## src/rtl/bioz_adc_capture.sv

```systemverilog
// BioZ ADC capture: conversion check, block averaging with Fsel tag, output FIFO.
// Define BIOZ_CAP_MINMAX_EN to add per-block Out_Min/Out_Max.
module bioz_adc_capture #(
   parameter int DATA_W       = 10,
   parameter int AVG_LOG2     = 3,
   parameter int CONV_TIMEOUT = 16,
   parameter int FIFO_DEPTH   = 4
) (
   input  logic                          clk_ADC,
   input  logic                          Reset,
   input  logic                          ADC_En,
   input  logic                          ADC_Start,
   input  logic                          ADC_Valid,
   input  logic [DATA_W-1:0]             ADC_Data,
   input  logic [3:0]                    Fsel,
   input  logic                          Err_Clr,
   output logic                          Out_Valid,
   input  logic                          Out_Ready,
   output logic [DATA_W-1:0]             Out_Data,
   output logic [3:0]                    Out_Fsel,
   output logic [$clog2(FIFO_DEPTH):0]   Fifo_Level,
   output logic                          Conv_Err,
   output logic                          Overflow
`ifdef BIOZ_CAP_MINMAX_EN
   ,
   output logic [DATA_W-1:0]             Out_Min,
   output logic [DATA_W-1:0]             Out_Max
`endif
);

   localparam int PW = $clog2(FIFO_DEPTH);
   localparam int LW = PW + 1;
   localparam int AW = DATA_W + AVG_LOG2;
   localparam int CW = AVG_LOG2 + 1;
   localparam int TW = $clog2(CONV_TIMEOUT + 1);
   localparam logic [CW-1:0] NSAMP = CW'(1 << AVG_LOG2);
   localparam logic [TW-1:0] TMAX  = TW'(CONV_TIMEOUT);
   localparam logic [LW-1:0] FULL  = LW'(FIFO_DEPTH);

   typedef enum logic {S_IDLE, S_WAIT} state_t;

   typedef struct packed {
      logic [DATA_W-1:0] data;
      logic [3:0]        fsel;
`ifdef BIOZ_CAP_MINMAX_EN
      logic [DATA_W-1:0] mn;
      logic [DATA_W-1:0] mx;
`endif
   } entry_t;

   state_t            state_q, state_d;
   logic [TW-1:0]     timer_q, timer_d, timer_inc;
   logic [AW-1:0]     acc_q, acc_d, acc_b, acc_n;
   logic [CW-1:0]     cnt_q, cnt_d, cnt_b, cnt_n;
   logic [3:0]        tag_q, tag_d, tag_n;
   logic [3:0]        fsel_q;
   logic              conv_err_q, conv_err_d;
   logic              ovf_q, ovf_d;
   logic [PW-1:0]     wr_ptr_q, wr_ptr_d;
   logic [PW-1:0]     rd_ptr_q, rd_ptr_d;
   logic [LW-1:0]     level_q, level_d;
   entry_t            mem_q [FIFO_DEPTH];
   entry_t            entry;
   logic              accept, err_set, clr, first;
   logic              push, pop, wr_ok;
`ifdef BIOZ_CAP_MINMAX_EN
   logic [DATA_W-1:0] min_q, min_d, min_n;
   logic [DATA_W-1:0] max_q, max_d, max_n;
`endif

   assign timer_inc = timer_q + TW'(1);

   // Conversion handshake FSM
   always_comb begin
      state_d = state_q;
      timer_d = timer_q;
      err_set = 1'b0;
      accept  = 1'b0;
      if (!ADC_En) begin
         state_d = S_IDLE;
         timer_d = '0;
      end else begin
         case (state_q)
            S_IDLE: begin
               if (ADC_Start) begin
                  state_d = S_WAIT;
                  timer_d = '0;
               end
            end
            S_WAIT: begin
               if (ADC_Valid) begin
                  accept  = 1'b1;
                  state_d = ADC_Start ? S_WAIT : S_IDLE;
                  timer_d = '0;
               end else if (ADC_Start) begin
                  err_set = 1'b1;
                  timer_d = '0;
               end else if (timer_inc == TMAX) begin
                  err_set = 1'b1;
                  state_d = S_IDLE;
                  timer_d = '0;
               end else begin
                  timer_d = timer_inc;
               end
            end
            default: state_d = S_IDLE;
         endcase
      end
   end

   // Block accumulator; a discard clears the base before a same-cycle sample
   always_comb begin
      clr   = ((Fsel != fsel_q) && (cnt_q != '0)) || !ADC_En;
      acc_b = clr ? '0 : acc_q;
      cnt_b = clr ? '0 : cnt_q;
      first = (cnt_b == '0);
      acc_n = acc_b + AW'(ADC_Data);
      cnt_n = cnt_b + CW'(1);
      tag_n = first ? Fsel : tag_q;
      acc_d = acc_b;
      cnt_d = cnt_b;
      tag_d = tag_q;
      push  = 1'b0;
      entry = '0;
`ifdef BIOZ_CAP_MINMAX_EN
      min_n = (first || ADC_Data < min_q) ? ADC_Data : min_q;
      max_n = (first || ADC_Data > max_q) ? ADC_Data : max_q;
      min_d = min_q;
      max_d = max_q;
`endif
      if (accept) begin
         entry.data = acc_n[AW-1:AVG_LOG2];
         entry.fsel = tag_n;
`ifdef BIOZ_CAP_MINMAX_EN
         entry.mn = min_n;
         entry.mx = max_n;
         min_d    = min_n;
         max_d    = max_n;
`endif
         if (cnt_n == NSAMP) begin
            push  = 1'b1;
            acc_d = '0;
            cnt_d = '0;
         end else begin
            acc_d = acc_n;
            cnt_d = cnt_n;
            tag_d = tag_n;
         end
      end
   end

   // Output FIFO and sticky flags
   always_comb begin
      pop      = (level_q != '0) && Out_Ready;
      wr_ok    = push && ((level_q != FULL) || pop);
      wr_ptr_d = wr_ok ? wr_ptr_q + PW'(1) : wr_ptr_q;
      rd_ptr_d = pop ? rd_ptr_q + PW'(1) : rd_ptr_q;
      level_d  = level_q;
      if (wr_ok && !pop)
         level_d = level_q + LW'(1);
      else if (!wr_ok && pop)
         level_d = level_q - LW'(1);
      conv_err_d = err_set | (conv_err_q & ~Err_Clr);
      ovf_d      = (push & ~wr_ok) | (ovf_q & ~Err_Clr);
   end

   always_ff @(posedge clk_ADC or posedge Reset) begin
      if (Reset) begin
         state_q    <= S_IDLE;
         timer_q    <= '0;
         acc_q      <= '0;
         cnt_q      <= '0;
         tag_q      <= '0;
         fsel_q     <= '0;
         conv_err_q <= 1'b0;
         ovf_q      <= 1'b0;
         wr_ptr_q   <= '0;
         rd_ptr_q   <= '0;
         level_q    <= '0;
         for (int i = 0; i < FIFO_DEPTH; i++)
            mem_q[i] <= '0;
`ifdef BIOZ_CAP_MINMAX_EN
         min_q <= '0;
         max_q <= '0;
`endif
      end else begin
         state_q    <= state_d;
         timer_q    <= timer_d;
         acc_q      <= acc_d;
         cnt_q      <= cnt_d;
         tag_q      <= tag_d;
         fsel_q     <= Fsel;
         conv_err_q <= conv_err_d;
         ovf_q      <= ovf_d;
         wr_ptr_q   <= wr_ptr_d;
         rd_ptr_q   <= rd_ptr_d;
         level_q    <= level_d;
         if (wr_ok)
            mem_q[wr_ptr_q] <= entry;
`ifdef BIOZ_CAP_MINMAX_EN
         min_q <= min_d;
         max_q <= max_d;
`endif
      end
   end

   assign Out_Valid  = (level_q != '0);
   assign Out_Data   = mem_q[rd_ptr_q].data;
   assign Out_Fsel   = mem_q[rd_ptr_q].fsel;
   assign Fifo_Level = level_q;
   assign Conv_Err   = conv_err_q;
   assign Overflow   = ovf_q;
`ifdef BIOZ_CAP_MINMAX_EN
   assign Out_Min = mem_q[rd_ptr_q].mn;
   assign Out_Max = mem_q[rd_ptr_q].mx;
`endif

endmodule

```

## config.mk

```make
export PLATFORM = asap7
export DESIGN_NAME = bioz_adc_capture
export DESIGN_NICKNAME = d
export VERILOG_FILES = /design/src/rtl/bioz_adc_capture.sv
export SDC_FILE = /design/constraint.sdc
export NUM_CORES = 1
export LEC_CHECK = 0
export BUFFER_PORTS_ARGS = -buffer_cell BUFx2_ASAP7_75t_R
export CAP_MARGIN = 20
export CORE_MARGIN = 1.2
export CORE_UTILIZATION = 25
export CORNER = BC
export CTS_BUF_LIST = BUFx16f_ASAP7_75t_R
export CTS_CLUSTER_SIZE = 20
export DETAILED_ROUTE_END_ITERATION = 10
export PLACE_DENSITY = 0.53
export SYNTH_ARGS = -nofsm -noshare
export SYNTH_HDL_FRONTEND = slang
export SYNTH_SLANG_ARGS = --single-unit
```

## constraint.sdc

```tcl
# times in ps, capacitances in fF
create_clock -name clk_ADC -period 640 [get_ports clk_ADC]
set_input_delay 32 -clock clk_ADC [delete_from_list [all_inputs] [get_ports clk_ADC]]
set_output_delay 32 -clock clk_ADC [all_outputs]
set_load 1 [all_outputs]
```

## asap7_excerpts/config.mk

```make
# Some lines of asap7/config.mk
# A value set with ?= is a default, which the design's own settings replace.
export DONT_USE_CELLS          = *x1p*_ASAP7* *xp*_ASAP7*
export DONT_USE_CELLS          += SDF* ICG*
export IO_PLACER_H             ?= M4
export IO_PLACER_V             ?= M5
export PLACE_DENSITY ?= 0.60
export MIN_ROUTING_LAYER       ?= M2
export MIN_CLK_ROUTING_LAYER   ?= M4
export MAX_ROUTING_LAYER       ?= M7
```

## asap7_excerpts/tech.lef

```lef
# Some lines of asap7/lef/asap7_tech_1x_201209.lef
LAYER M1
  TYPE ROUTING ;
  DIRECTION VERTICAL ;
  PITCH 0.036 ;
  WIDTH 0.018 ;
END M1
LAYER M2
  TYPE ROUTING ;
  DIRECTION HORIZONTAL ;
  WIDTH 0.018 ;
  PITCH 0.045 0.036 ;
END M2
LAYER M3
  TYPE ROUTING ;
  DIRECTION VERTICAL ;
  PITCH 0.036 ;
  WIDTH 0.018 ;
END M3
LAYER M4
  TYPE ROUTING ;
  DIRECTION HORIZONTAL ;
  PITCH 0.048 ;
  WIDTH 0.024 ;
END M4
LAYER M5
  TYPE ROUTING ;
  DIRECTION VERTICAL ;
  PITCH 0.048 ;
  WIDTH 0.024 ;
END M5
LAYER M6
  TYPE ROUTING ;
  DIRECTION HORIZONTAL ;
  PITCH 0.064 ;
  WIDTH 0.032 ;
END M6
LAYER M7
  TYPE ROUTING ;
  DIRECTION VERTICAL ;
  PITCH 0.064 ;
  WIDTH 0.032 ;
  TYPE ROUTING ;
  DIRECTION VERTICAL ;
END M7
# Some lines of asap7/lef/asap7sc7p5t_28_R_1x_220121a.lef
SITE asap7sc7p5t
  CLASS CORE ;
  SIZE 0.054 BY 0.270 ;
END asap7sc7p5t
```

## asap7_excerpts/setRC.tcl

```tcl
# Some lines of asap7/setRC.tcl
# Resistance in kohm and capacitance in fF, per um of wire. Final timing uses extracted values instead.
set_layer_rc -layer M2 -resistance 4.62311E-02 -capacitance 1.84542E-01
set_layer_rc -layer M3 -resistance 3.63251E-02 -capacitance 1.53955E-01
set_layer_rc -layer M4 -resistance 2.03083E-02 -capacitance 1.89434E-01
set_layer_rc -layer M5 -resistance 1.93005E-02 -capacitance 1.71593E-01
set_layer_rc -layer M6 -resistance 1.18619E-02 -capacitance 1.76146E-01
set_layer_rc -layer M7 -resistance 1.25311E-02 -capacitance 1.47030E-01
set_wire_rc -signal -resistance 3.23151E-02 -capacitance 1.73323E-01
set_wire_rc -clock -resistance 5.13971E-02 -capacitance 1.44549E-01
```

## asap7_excerpts/cells.lib

```liberty
/* An excerpt, not the whole library; the values are those that the flow read. Cells: for some kinds
   of gate, the type with the most instances after synthesis of run 1. It also covers part of the
   worst setup path after layout of run 1. Delay tables are given for some arcs of that path. Units
   and nominal conditions, the same in each file, are given once. Everything else is left out. */
/* asap7/lib/NLDM/asap7sc7p5t_AO_RVT_FF_nldm_211120.lib.gz */
library (asap7sc7p5t_AO_RVT_FF_nldm_211120) {
  delay_model : table_lookup;
  capacitive_load_unit (1,ff);
  leakage_power_unit : "1pW";
  time_unit : "1ps";
  voltage_unit : "1V";
  nom_temperature : 0;
  nom_voltage : 0.77;
  operating_conditions (PVT_0P77V_0C) {
    process : 1;
    temperature : 0;
    voltage : 0.77;
  }
  cell (AO21x1_ASAP7_75t_R) {
    area : 0.08748;
    leakage_power () {
      value : 82.0151;
    }
    pin (Y) {
      direction : output;
      function : "(A1 * A2) + (B)";
      max_capacitance : 46.08;
    }
    pin (A1) {
      direction : input;
      capacitance : 0.620008;
    }
    pin (A2) {
      direction : input;
      capacitance : 0.634173;
    }
    pin (B) {
      direction : input;
      capacitance : 0.634463;
    }
  }
}
/* asap7/lib/NLDM/asap7sc7p5t_INVBUF_RVT_FF_nldm_220122.lib.gz */
library (asap7sc7p5t_INVBUF_RVT_FF_nldm_211120) {
  cell (INVx1_ASAP7_75t_R) {
    area : 0.04374;
    leakage_power () {
      value : 32.6162;
    }
    pin (Y) {
      direction : output;
      function : "!A";
      max_capacitance : 46.08;
    }
    pin (A) {
      direction : input;
      capacitance : 0.683716;
    }
  }
}
/* asap7/lib/NLDM/asap7sc7p5t_OA_RVT_FF_nldm_211120.lib.gz */
library (asap7sc7p5t_OA_RVT_FF_nldm_211120) {
  cell (OA211x2_ASAP7_75t_R) {
    area : 0.11664;
    leakage_power () {
      value : 109.87;
    }
    pin (Y) {
      direction : output;
      function : "(A1 * B * C) + (A2 * B * C)";
      max_capacitance : 92.16;
    }
    pin (A1) {
      direction : input;
      capacitance : 0.541166;
    }
    pin (A2) {
      direction : input;
      capacitance : 0.570419;
    }
    pin (B) {
      direction : input;
      capacitance : 0.437017;
    }
    pin (C) {
      direction : input;
      capacitance : 0.447261;
    }
  }
}
/* asap7/lib/NLDM/asap7sc7p5t_SIMPLE_RVT_FF_nldm_211120.lib.gz */
library (asap7sc7p5t_SIMPLE_RVT_FF_nldm_250407) {
  lu_table_template (delay_template_7x7) {
    variable_1 : input_net_transition;
    variable_2 : total_output_net_capacitance;
  }
  cell (AND2x2_ASAP7_75t_R) {
    area : 0.08748;
    pin (Y) {
      direction : output;
      function : "(A * B)";
      max_capacitance : 92.16;
      timing () {
        related_pin : "B";
        timing_sense : positive_unate;
        timing_type : combinational;
        cell_rise (delay_template_7x7) {
          index_1 ("5, 10, 20, 40, 80, 160, 320");
          index_2 ("1.44, 2.88, 5.76, 11.52, 23.04, 46.08, 92.16");
          values ( \
            "14.5526, 17.064, 21.3821, 29.3052, 44.6323, 75.0805, 135.871", \
            "16.0074, 18.5079, 22.8394, 30.7643, 46.0984, 76.553, 137.348", \
            "18.674, 21.1732, 25.5252, 33.439, 48.7714, 79.2408, 140.036", \
            "22.2, 24.7497, 29.1523, 37.1895, 52.5519, 83.0027, 143.811", \
            "26.787, 29.3834, 33.8191, 41.8233, 57.2419, 87.7866, 148.593", \
            "32.2677, 35.0826, 39.6322, 47.6557, 62.9111, 93.4601, 154.605", \
            "38.3376, 41.5458, 46.4652, 54.6509, 69.957, 100.328, 161.188" \
          );
        }
      }
    }
    pin (A) {
      direction : input;
      capacitance : 0.565527;
    }
    pin (B) {
      direction : input;
      capacitance : 0.577011;
    }
  }
  cell (NOR2x1_ASAP7_75t_R) {
    area : 0.08748;
    cell_leakage_power : 45.8729;
    leakage_power () {
      value : 45.8729;
    }
    pin (Y) {
      direction : output;
      function : "(!A * !B)";
      max_capacitance : 46.08;
    }
    pin (A) {
      direction : input;
      capacitance : 1.08944;
    }
    pin (B) {
      direction : input;
      capacitance : 1.10419;
    }
  }
}
/* asap7/lib/NLDM/asap7sc7p5t_SEQ_RVT_FF_nldm_220123.lib */
library (asap7sc7p5t_SEQ_RVT_FF_nldm_220123) {
  lu_table_template (delay_template_7x7) {
    variable_1 : input_net_transition;
    variable_2 : total_output_net_capacitance;
  }
  cell (DFFASRHQNx1_ASAP7_75t_R) {
    area : 0.37908;
    leakage_power () {
      value : 190.671;
    }
    pin (QN) {
      direction : output;
      function : "IQN";
      max_capacitance : 46.08;
      timing () {
        related_pin : "CLK";
        timing_sense : non_unate;
        timing_type : rising_edge;
        cell_rise (delay_template_7x7) {
          index_1 ("5, 10, 20, 40, 80, 160, 320");
          index_2 ("0.72, 1.44, 2.88, 5.76, 11.52, 23.04, 46.08");
          values ( \
            "36.9439, 40.4758, 46.3054, 55.9834, 72.4464, 103.23, 163.707", \
            "38.459, 42.001, 47.8334, 57.5094, 74.0094, 104.727, 165.441", \
            "41.1668, 44.7092, 50.5411, 60.2201, 76.7139, 107.432, 168.159", \
            "45.1073, 48.6359, 54.4694, 64.1477, 80.6348, 111.372, 172.001", \
            "50.24, 53.786, 59.6159, 69.2883, 85.7843, 116.456, 177.253", \
            "56.9003, 60.432, 66.263, 75.9417, 92.3965, 123.158, 183.723", \
            "64.9872, 68.507, 74.3301, 83.9773, 100.474, 131.281, 191.669" \
          );
        }
      }
    }
    pin (CLK) {
      direction : input;
      capacitance : 0.503152;
    }
    pin (D) {
      direction : input;
      capacitance : 0.623429;
    }
    pin (RESETN) {
      direction : input;
      capacitance : 0.802909;
    }
    pin (SETN) {
      direction : input;
      capacitance : 1.16446;
    }
    ff (IQN,IQNN) {
      clear : "!SETN";
      clocked_on : "CLK";
      next_state : "!D";
      preset : "!RESETN";
    }
  }
}
```

# After elaboration in Yosys (flattened, before gate mapping)
# Cells that the tools add are included.
# word_totals
reg_bits	96
input_bits	21
output_inout_bits	20
# op_classes
addsub	7
magnitude_cmp	3
n_eq_ne	5
mux	38
bitwise	11
reduce_logical	16
# op_table
operator	count
bitwise mux 56 bit	1
2-to-1 mux 14 bit	4
2-to-1 mux 13 bit	3
binary-select mux 14 bit (select 2 bit)	1
demux 14 bit (select 2 bit)	1
2-to-1 mux 5 bit	5
2-to-1 mux 4 bit	4
2-to-1 mux 1 bit	15
adder 13 x 10 -> 13 bit	1
one-hot mux 5 bit (2 select lines)	1
>= comparator 3 bit (second input constant)	2
logical AND 1 bit	6
2-to-1 mux 3 bit	2
!= test 3 bit (second input constant)	2
inverter 2 -> 3 bit	2
adder 5 x 1 -> 5 bit (second input constant)	1
== test 5 bit (second input constant)	1
adder 2 x 1 -> 2 bit (second input constant)	2
adder 4 x 1 -> 4 bit (second input constant)	1
== test 4 bit (second input constant)	1
zero test 4 bit	1
!= test 4 bit	1
inverter 1 bit	4
nonzero test 4 bit	1
11 further kinds	17

# Depth between registers and ports, before layout
# Gate-level depths: netlist of run 1.
# depth
depth_word	13
ltp_mapped	10
depth_no_buf	8

# Least setup slack after synthesis of run 1
# Ideal clock, no wire load.
# synth_timing
kind	reg2reg
from	reg cnt_q[0]
to	reg acc_q[12]
arrival_ps	256.4
required_ps	624.6
slack_ps	368.2
stages_incl_launch_ff	10
n_path_buf	2
period_less_slack_ps	271.8
path_cell_list	DFFASRHQNx1 AND4x1 BUFx2 OA211x2 XNOR2x2 OR4x1 OA211x2 BUFx6f OR3x1 AOI22x1
# synth_between
elab_chain_len	8
elab_cells_between_ends	10
classes_between	add/sub (2); eq/ne (1); mux (4); reduce/logical (3)
# synth_rtl
item	line_no	source
start: declaration	54	logic [CW-1:0] cnt_q, cnt_d, cnt_b, cnt_n;
start signal: assignment	190	cnt_q <= cnt_d;
branches (longest 7 deep; another with adder 13 x 10 -> 13 bit)	n/a	
2-to-1 mux 13 bit *	131	if (accept) begin
net acc_d[12]	53	logic [AW-1:0] acc_q, acc_d, acc_b, acc_n;
end signal: assignment	171	acc_q <= '0;
end signal: assignment	189	acc_q <= acc_d;
end: declaration	53	
# Mark *: on every way through the listed nets, which the timed path passes.
# A chain may end at the register's enable or synchronous reset.

# Worst setup path after layout of run 1
# layout_timing
from	reg cnt_q[0]
to	reg mem_q[27] (netlist bit)
# layout_between
elab_chain_len	9
elab_cells_between_ends	13
classes_between	add/sub (2); eq/ne (1); mux (6); reduce/logical (4)
# layout_rtl
item	line_no	source
nonzero test 4 bit	113	clr = ((Fsel != fsel_q) && (cnt_q != '0)) || !ADC_En;
logical AND 1 bit	113	
logical OR 1 bit	113	
2-to-1 mux 4 bit	115	cnt_b = clr ? '0 : cnt_q;
adder 4 x 1 -> 4 bit	118	cnt_n = cnt_b + CW'(1);
== test 4 bit	140	if (cnt_n == NSAMP) begin
2-to-1 mux 1 bit	140	
2-to-1 mux 1 bit	131	
logical AND 1 bit	155	wr_ok = push && ((level_q != FULL) || pop);
end signal: indexed assignment	199	mem_q[wr_ptr_q] <= entry;
end: declaration	62	entry_t mem_q [FIFO_DEPTH];
# Several ways; a longest one is shown, not always the timed one.

# Cells and area after synthesis of run 1, for the excerpt's cell types
# synth_cell_usage
cell_type	count	total_area_um2
DFFASRHQNx1	96	36.392
AO21x1	95	8.311
NOR2x1	90	7.873
INVx1	65	2.843
OA211x2	37	4.316
AND2x2	25	2.187
types not in the excerpt (34)	212	25.209
all cells	620	87.130

# Worst setup path after layout of run 1, arc by arc
# Extracted parasitics: loads include the wires, and delays are computed at the effective capacitance, not at the whole load.
# layout_path_start
kind	reg2reg
launch_clk_at_ps	38.6
# layout_path_arcs
cell_type	pins	edges	wire_delay_in_ps	input_transition_ps	fanout	load_cap_fF	arc_delay_ps
DFFASRHQNx1	CLK to QN	rise to rise	0.0	10.5	5	4.08	51.9
AND4x1	A to Y	rise to rise	0.3	35.3	12	8.95	49.8
OA21x2	A1 to Y	rise to rise	1.2	61.3	33	25.55	57.3
AND4x2	A to Y	rise to rise	2.6	87.0	7	6.21	49.2
AND3x1	C to Y	rise to rise	1.0	28.9	29	31.51	98.5
AND2x2	B to Y	rise to rise	2.3	202.2	1	0.70	32.4
OA21x2	B to Y	rise to rise	0.0	11.1	1	1.01	16.6
AO211x2	B to Y	rise to rise	0.1	8.6	1	0.69	17.0
# layout_capture
arrival_ps	418.8
required_ps	665.0
slack_ps	246.2

==> results_dict.tcl, run 1 <==
set metrics [dict create \
    hp-class "in2reg" \
    nets 757 \
    min_period_ps 394 \
    p_per_area_mw_per_mm2 6860 \
    fin_tns_setup_ps 0 \
    htreeDepth 3 \
    start_kind "flop" \
    fillers 1547 \
    synth-async-reset-ratio_pct 100 \
    max-clock-path-buffers 2 \
    io_pins 41 \
    p_comb_share_pct 32.4 \
    gp_congestion 0.532 \
    r2r_cells 7 \
    fmaxAchievable_ghz 2.54 \
    grt_overflow 0 \
    ir_worst_vdd_uv 2380 \
    setup_violations 0 \
    yosysWarnings 1 \
    place_inst 856 \
    die_h_um 21.1 \
    p_int_uw 445 \
    fin_skew_ps 4.08 \
    r2r_setup_slack_ps 246 \
    netlist.top_cell.by_area "DFFASRHQNx1" \
    switchingPower_uw 237 \
    critPathKind "reg2reg" \
    crit_required_ps 665 \
    clock_power_share_pct 36.4 \
    finalHoldViolCount 0 \
    synth-main-ff-cell "DFFASRHQNx1" \
    p_leak_uw 0.0542 \
    grt_util_all_layers_pct 4.89 \
    ant_nets 0 \
    post-cts-setup-buffers 0 \
    dr_total_vias 5818 \
    cp_max_fo 33 \
    critPathArrivalTime_ps 419 \
    clock_sinks 96 \
    start_util_pct 25.5 \
    wl_per_cell_um 2.01 \
    drv_slew 0 \
    first_global_vias 5177 \
    grt_max_degree 60 \
    sw_frac_of_total_pct 34.8 \
    cap_violations 0 \
    io_buffer_count 40 \
    tightest_slew_ps 204 \
    holdPathStages 2 \
    status "completed" \
    core-area_um2 341 \
    endpoint_kind "flop" \
    worstSkewPairLatency_ps 40 \
    rsz0062_at_grt "no" \
    cts_root_buf "BUFx16f" \
    clk_pin_slew_ps 11 \
    final_cell_count_no_fill 877 \
    cts_tree "done" \
    grt_pass1_wl_um 2750 \
    rows 68 \
    slew_headroom_pct 36.3 \
    multi_input_area_um2 44.5 \
    place_hpwl_um 1220 \
    register_area_um2 36.4 \
    synth-seq-cells 96 \
    finalPower_uw 683 \
    ys_types 40 \
    drc 0 \
    numCtsBuffers 9 \
    viasPerCell 6.63 \
    fin_crit_sh_pct 61.5 \
    netlist_area_um2 87.1 \
    synthToLayoutAreaGrowth_pct 14.3 \
    die_x_um 21.1 \
    drt-pass1-iter-count 4 \
    yosys-top-cells-area "DFFASRHQNx1, AO21x1, NOR2x1" \
    ys_seq_area_share_pct 41.8 \
    wl_um 1760 \
    synth.avg_cell_area_um2 0.141 \
    yosysTopAreaCellShare_pct 41.8 \
    antennaDiodeCount 0 \
    die-area_um2 444 \
    seqPwrFrac_pct 31.2 \
    synth_most_common_cell "DFFASRHQNx1" \
    drive_above_1_share_pct 27.1 \
    drt_iter0_markers 137 \
    netlist_instances 620 \
    synth_commonest_cells "DFFASRHQNx1, AO21x1, NOR2x1" \
]
==> stage by stage <==
step	utilization, %	hold slack, ps	cell area, um^2	setup slack [ps]
6_report	29.2	8.33	99.6	246
5_1_grt	29.2	6.94	99.6	228
4_1_cts	29.2	5.45	99.6	244
3_5_place_dp	27.9	37.6	95.0	245
3_3_place_gp	27.9	37.2	95.0	251
2_1_floorplan	-	22.0	91.3	368
==> path summary, 6_finish.rpt <==
check / startpoint / endpoint
min reg2reg: Conv_Err / Conv_Err
max in group asynchronous: Reset / mem_q[18]
max reg2reg: cnt_q[0] / mem_q[27]
min: Fsel[1] / fsel_q[1]
min in group asynchronous: Reset / tag_q[0]
max: cnt_q[0] / mem_q[27]
==> worst max-delay path, cell delays in order, from the launching register on <==
cell         delay (ps)
DFFASRHQNx1          52
AND4x1               50
OA21x2               57
AND4x2               49
AND3x1               99
AND2x2               32
OA21x2               17
AO211x2              17
==> area by class of cell <==
| cell class | count | share of cell area, % |
|---|---|---|
| multi-input cells | 421 | 44.7 |
| flip-flops and latches | 96 | 36.6 |
| tie cells | 96 | 4.22 |
| well taps | 136 | 3.98 |
| repair buffers | 47 | 3.47 |
| clock buffers | 9 | 2.90 |
| inverters | 65 | 2.87 |
| clock inverters | 7 | 1.27 |
==> power by group through the flow <==
stage	registers [uW]	clock network [uW]	logic, uW
5_1_grt	215	259	235
6_report	213	249	221
3_3_place_gp	217	0	223
4_1_cts	214	252	225
2_1_floorplan	210	0	181
3_5_place_dp	217	0	224
==> what timing repair did <==
| action | CTS | global route |
|---|---|---|
| gates resized for setup | 0 | 0 |
| hold endpoints to repair | 6 | 0 |
| hold buffers | 5 | 0 |
==> cells in the final DEF, fill, tap and decap left out, drive strengths merged <==
| cell | count |
|---|---|
| OR2 | 6 |
| AO22 | 1 |
| OAI21 | 6 |
| TIEHI | 96 |
| MAJ | 6 |
| AND3 | 14 |
| OA31 | 5 |
| OA211 | 37 |
| XOR2 | 12 |
| NAND2 | 27 |
| AND2 | 25 |
| NOR3 | 2 |
| BUF | 56 |
| AO32 | 13 |
| OR3 | 9 |
| XNOR2 | 24 |
| AND5 | 1 |
| OAI22 | 2 |
| OR5 | 1 |
| AOI21 | 2 |
| AO221 | 2 |
| OA22 | 2 |
| AO21 | 95 |
| AO31 | 4 |
| CKINVDC | 2 |
| AND4 | 8 |
| OA21 | 16 |
| AO211 | 4 |
| INV | 70 |
| OR4 | 5 |
| DFFASRHQN | 96 |
| AOI22 | 1 |
| NOR2 | 91 |
==> sequential cells by signal, summed over array words and instances (netlist names), 2 cells and up <==
signal      count
cnt_q           4
timer_q         5
fsel_q          4
wr_ptr_q        2
Fifo_Level      3
rd_ptr_q        2
mem_q          56
tag_q           4
acc_q          13
==> per-layer routing <==
metal,track usage (%),wire (um),vias to the layer above
M7,0,0,-
M6,0,0,0
M5,1.32,48,0
M4,1.49,104,36
M3,9.63,847,214
M2,11.4,759,3347
M1,-,-,2221
==> cell families (layout without fill, tap and decap cells) <==
group	count (synthesis)	in the layout	synth area share, %
AOI/OAI and AO/OA	190	190	23.9
buffers and inverters	102	128	7.08
and+or+nand+nor	189	189	19.5
xor gates and xnor gates	36	36	6.76
adders and majority gates	6	6	0.904
other	1	96	0.0502
DFF	96	96	41.8
Power figures use the tool's default switching activity.
==> inputs of run 2 (changes only) <==
Settings changed: PLACE_DENSITY 0.53 to 0.54.
Clock period 640 ps to 350 ps, I/O delays scaled along.
==> results_dict.tcl, run 2 (synthesized netlist as in run 1, its figures left out) <==
set metrics [dict create \
    status "completed" \
    path_delay_family "compound AO/OA/AOI/OAI gates" \
    endpoint_kind "flop" \
    synthToLayoutAreaGrowth_pct 16.0 \
    wl_um 1760 \
    regMostFlops "mem_q" \
    first_global_vias 5285 \
    die_x_um 21.1 \
    io_buffer_count 40 \
    routed-wl-m4_um 116 \
    p_comb_share_pct 34.5 \
    tightest_slew_ps 126 \
    start_util_pct 25.5 \
    reg_top3 "mem_q (56), acc_q (13), timer_q (5)" \
    p_int_uw 815 \
    cpPeakStageDelay_ps 53 \
    post-cts-setup-buffers 0 \
    dr_total_vias 5829 \
    grt_overflow 0 \
    antennaDiodeCount 0 \
    max-clock-path-buffers 2 \
    fin_tns_setup_ps 0 \
    largest_register_ffs 56 \
    crit_end "mem_q[54]" \
    layout_common_cells "DFFASRHQNx1, TIEHIx1, AO21x1, NOR2x1, INVx1" \
    r2r-start "cnt_q[0]" \
    die_h_um 21.1 \
    place_inst 865 \
    switchingPower_uw 432 \
    final_cell_count_no_fill 892 \
    p_per_area_mw_per_mm2 12300 \
    r2r_setup_slack_ps 50 \
    numCtsBuffers 9 \
    ir_worst_vdd_uv 4470 \
    worst_slack_ps 49.9 \
    crit_chain "AND4x1 -> OA21x2 -> BUFx6f -> AND2x2 -> AO32x1 -> AO211x2 -> OA211x2 -> AO31x2" \
    seqPwrFrac_pct 29.8 \
    sw_frac_of_total_pct 34.6 \
    drt-pass1-iter-count 4 \
    wl_per_cell_um 1.98 \
    drt_iter0_markers 157 \
    place_hpwl_um 1210 \
    rsz0062_at_grt "no" \
    viasPerCell 6.53 \
    grt_max_degree 64 \
    hp-class "in2reg" \
    grt_pass1_wl_um 2770 \
    clock_sinks 96 \
    slew_headroom_pct 60.6 \
    drive_above_1_share_pct 28.6 \
    r2r_cells 8 \
    ant_nets 0 \
    worstSkewPairLatency_ps 41 \
    crit_buf_inv 1 \
    die-area_um2 444 \
    critical_path.slowest_cell "DFFASRHQNx1" \
    fillers 1570 \
    htreeDepth 3 \
    grt_util_all_layers_pct 4.93 \
    finalHoldViolCount 0 \
    core-area_um2 341 \
    rows 68 \
    min_period_ps 300 \
    cap_violations 0 \
    drv_slew 0 \
    wl_m3_um 831 \
    crit_required_ps 373 \
    finalPower_uw 1250 \
    start_kind "flop" \
    io_pins 41 \
    cp_max_fo 32 \
    fin_skew_ps 5.82 \
    critPathKind "reg2reg" \
    pre_cts_slack_ps 57.9 \
    clk_pin_slew_ps 12 \
    fin_crit_sh_pct 85.7 \
    critPathArrivalTime_ps 323 \
    nets 772 \
    rr_endpoint "mem_q[54]" \
    cts_tree "done" \
    crit_cells 8 \
    fmaxAchievable_ghz 3.33 \
    p_leak_uw 0.0555 \
    gp_congestion 0.547 \
    cts_root_buf "BUFx16f" \
    crit_start "cnt_q[0]" \
    drc 0 \
    drt-m2-wl_um 773 \
    clock_power_share_pct 35.7 \
    setup_violations 0 \
]
==> run 2: cell types whose count changed in the layout (fill, tap and decap cells not counted), sizes merged <==
cell     before  now
CKINVDC       2    3
BUF          56   71
INV          70   69
==> run 2: metrics by stage <==
step	hold WS (ps)	utilization (%)	cell area, um^2
6_report	2.99	29.6	101
5_1_grt	2.33	29.6	101
4_1_cts	0.658	29.6	101
3_5_place_dp	24.1	28.2	96.1
3_3_place_gp	23.8	28.2	96.1
2_1_floorplan	7.53	-	91.3
==> run 2: cell type report <==
type | count | area [um^2] | area share, %
Clock buffer | 9 | 2.89 | 2.86
Clock inverter | 7 | 1.37 | 1.36
Inverter | 65 | 2.86 | 2.83
Multi-Input combinational cell | 421 | 44.5 | 44.0
Sequential cell | 96 | 36.4 | 36.0
Tap cell | 136 | 3.97 | 3.92
Tie cell | 96 | 4.20 | 4.15
Timing Repair Buffer | 62 | 4.91 | 4.86
==> run 2: worst reg2reg max path: cells and delay by family (launching register included) <==
family | cells | stage delay, ps
compound gates | 5 | 132
buf+inv | 1 | 19
flops | 1 | 53
simple gates | 2 | 79
==> run 2: power groups by stage <==
| stage | combinational, uW | clock, uW | sequential, uW |
|---|---|---|---|
| 6_report | 430 | 445 | 372 |
| 5_1_grt | 457 | 464 | 373 |
| 4_1_cts | 437 | 451 | 372 |
| 3_5_place_dp | 434 | 0 | 379 |
| 3_3_place_gp | 433 | 0 | 379 |
| 2_1_floorplan | 330 | 0 | 384 |
==> run 2: metal layers <==
metal	GRT usage, %	up-vias	part of all wire (%)
M1	-	2250	-
M2	11.9	3333	44
M3	9.44	210	47
M4	1.53	36	6.6
M5	1.26	0	2.3
M6	0	0	0
M7	0	-	0
==> run 2: repair_timing <==
action                    4_1_cts  5_1_grt
resized for setup               0        0
hold endpoints to repair       12        0
hold buffers                   11        0
==> run 2: worst min path at each step <==
stage | depth (start not counted) | to | from | slack, ps
finish | 3 | Overflow | Out_Ready | 3
CTS | 3 | Overflow | Out_Ready | 0.7
global placement | 1 | fsel_q[1] | Fsel[1] | 24
floorplan | 0 | fsel_q[0] | Fsel[0] | 8
detailed placement | 1 | fsel_q[2] | Fsel[2] | 24
global route | 3 | Overflow | Out_Ready | 2
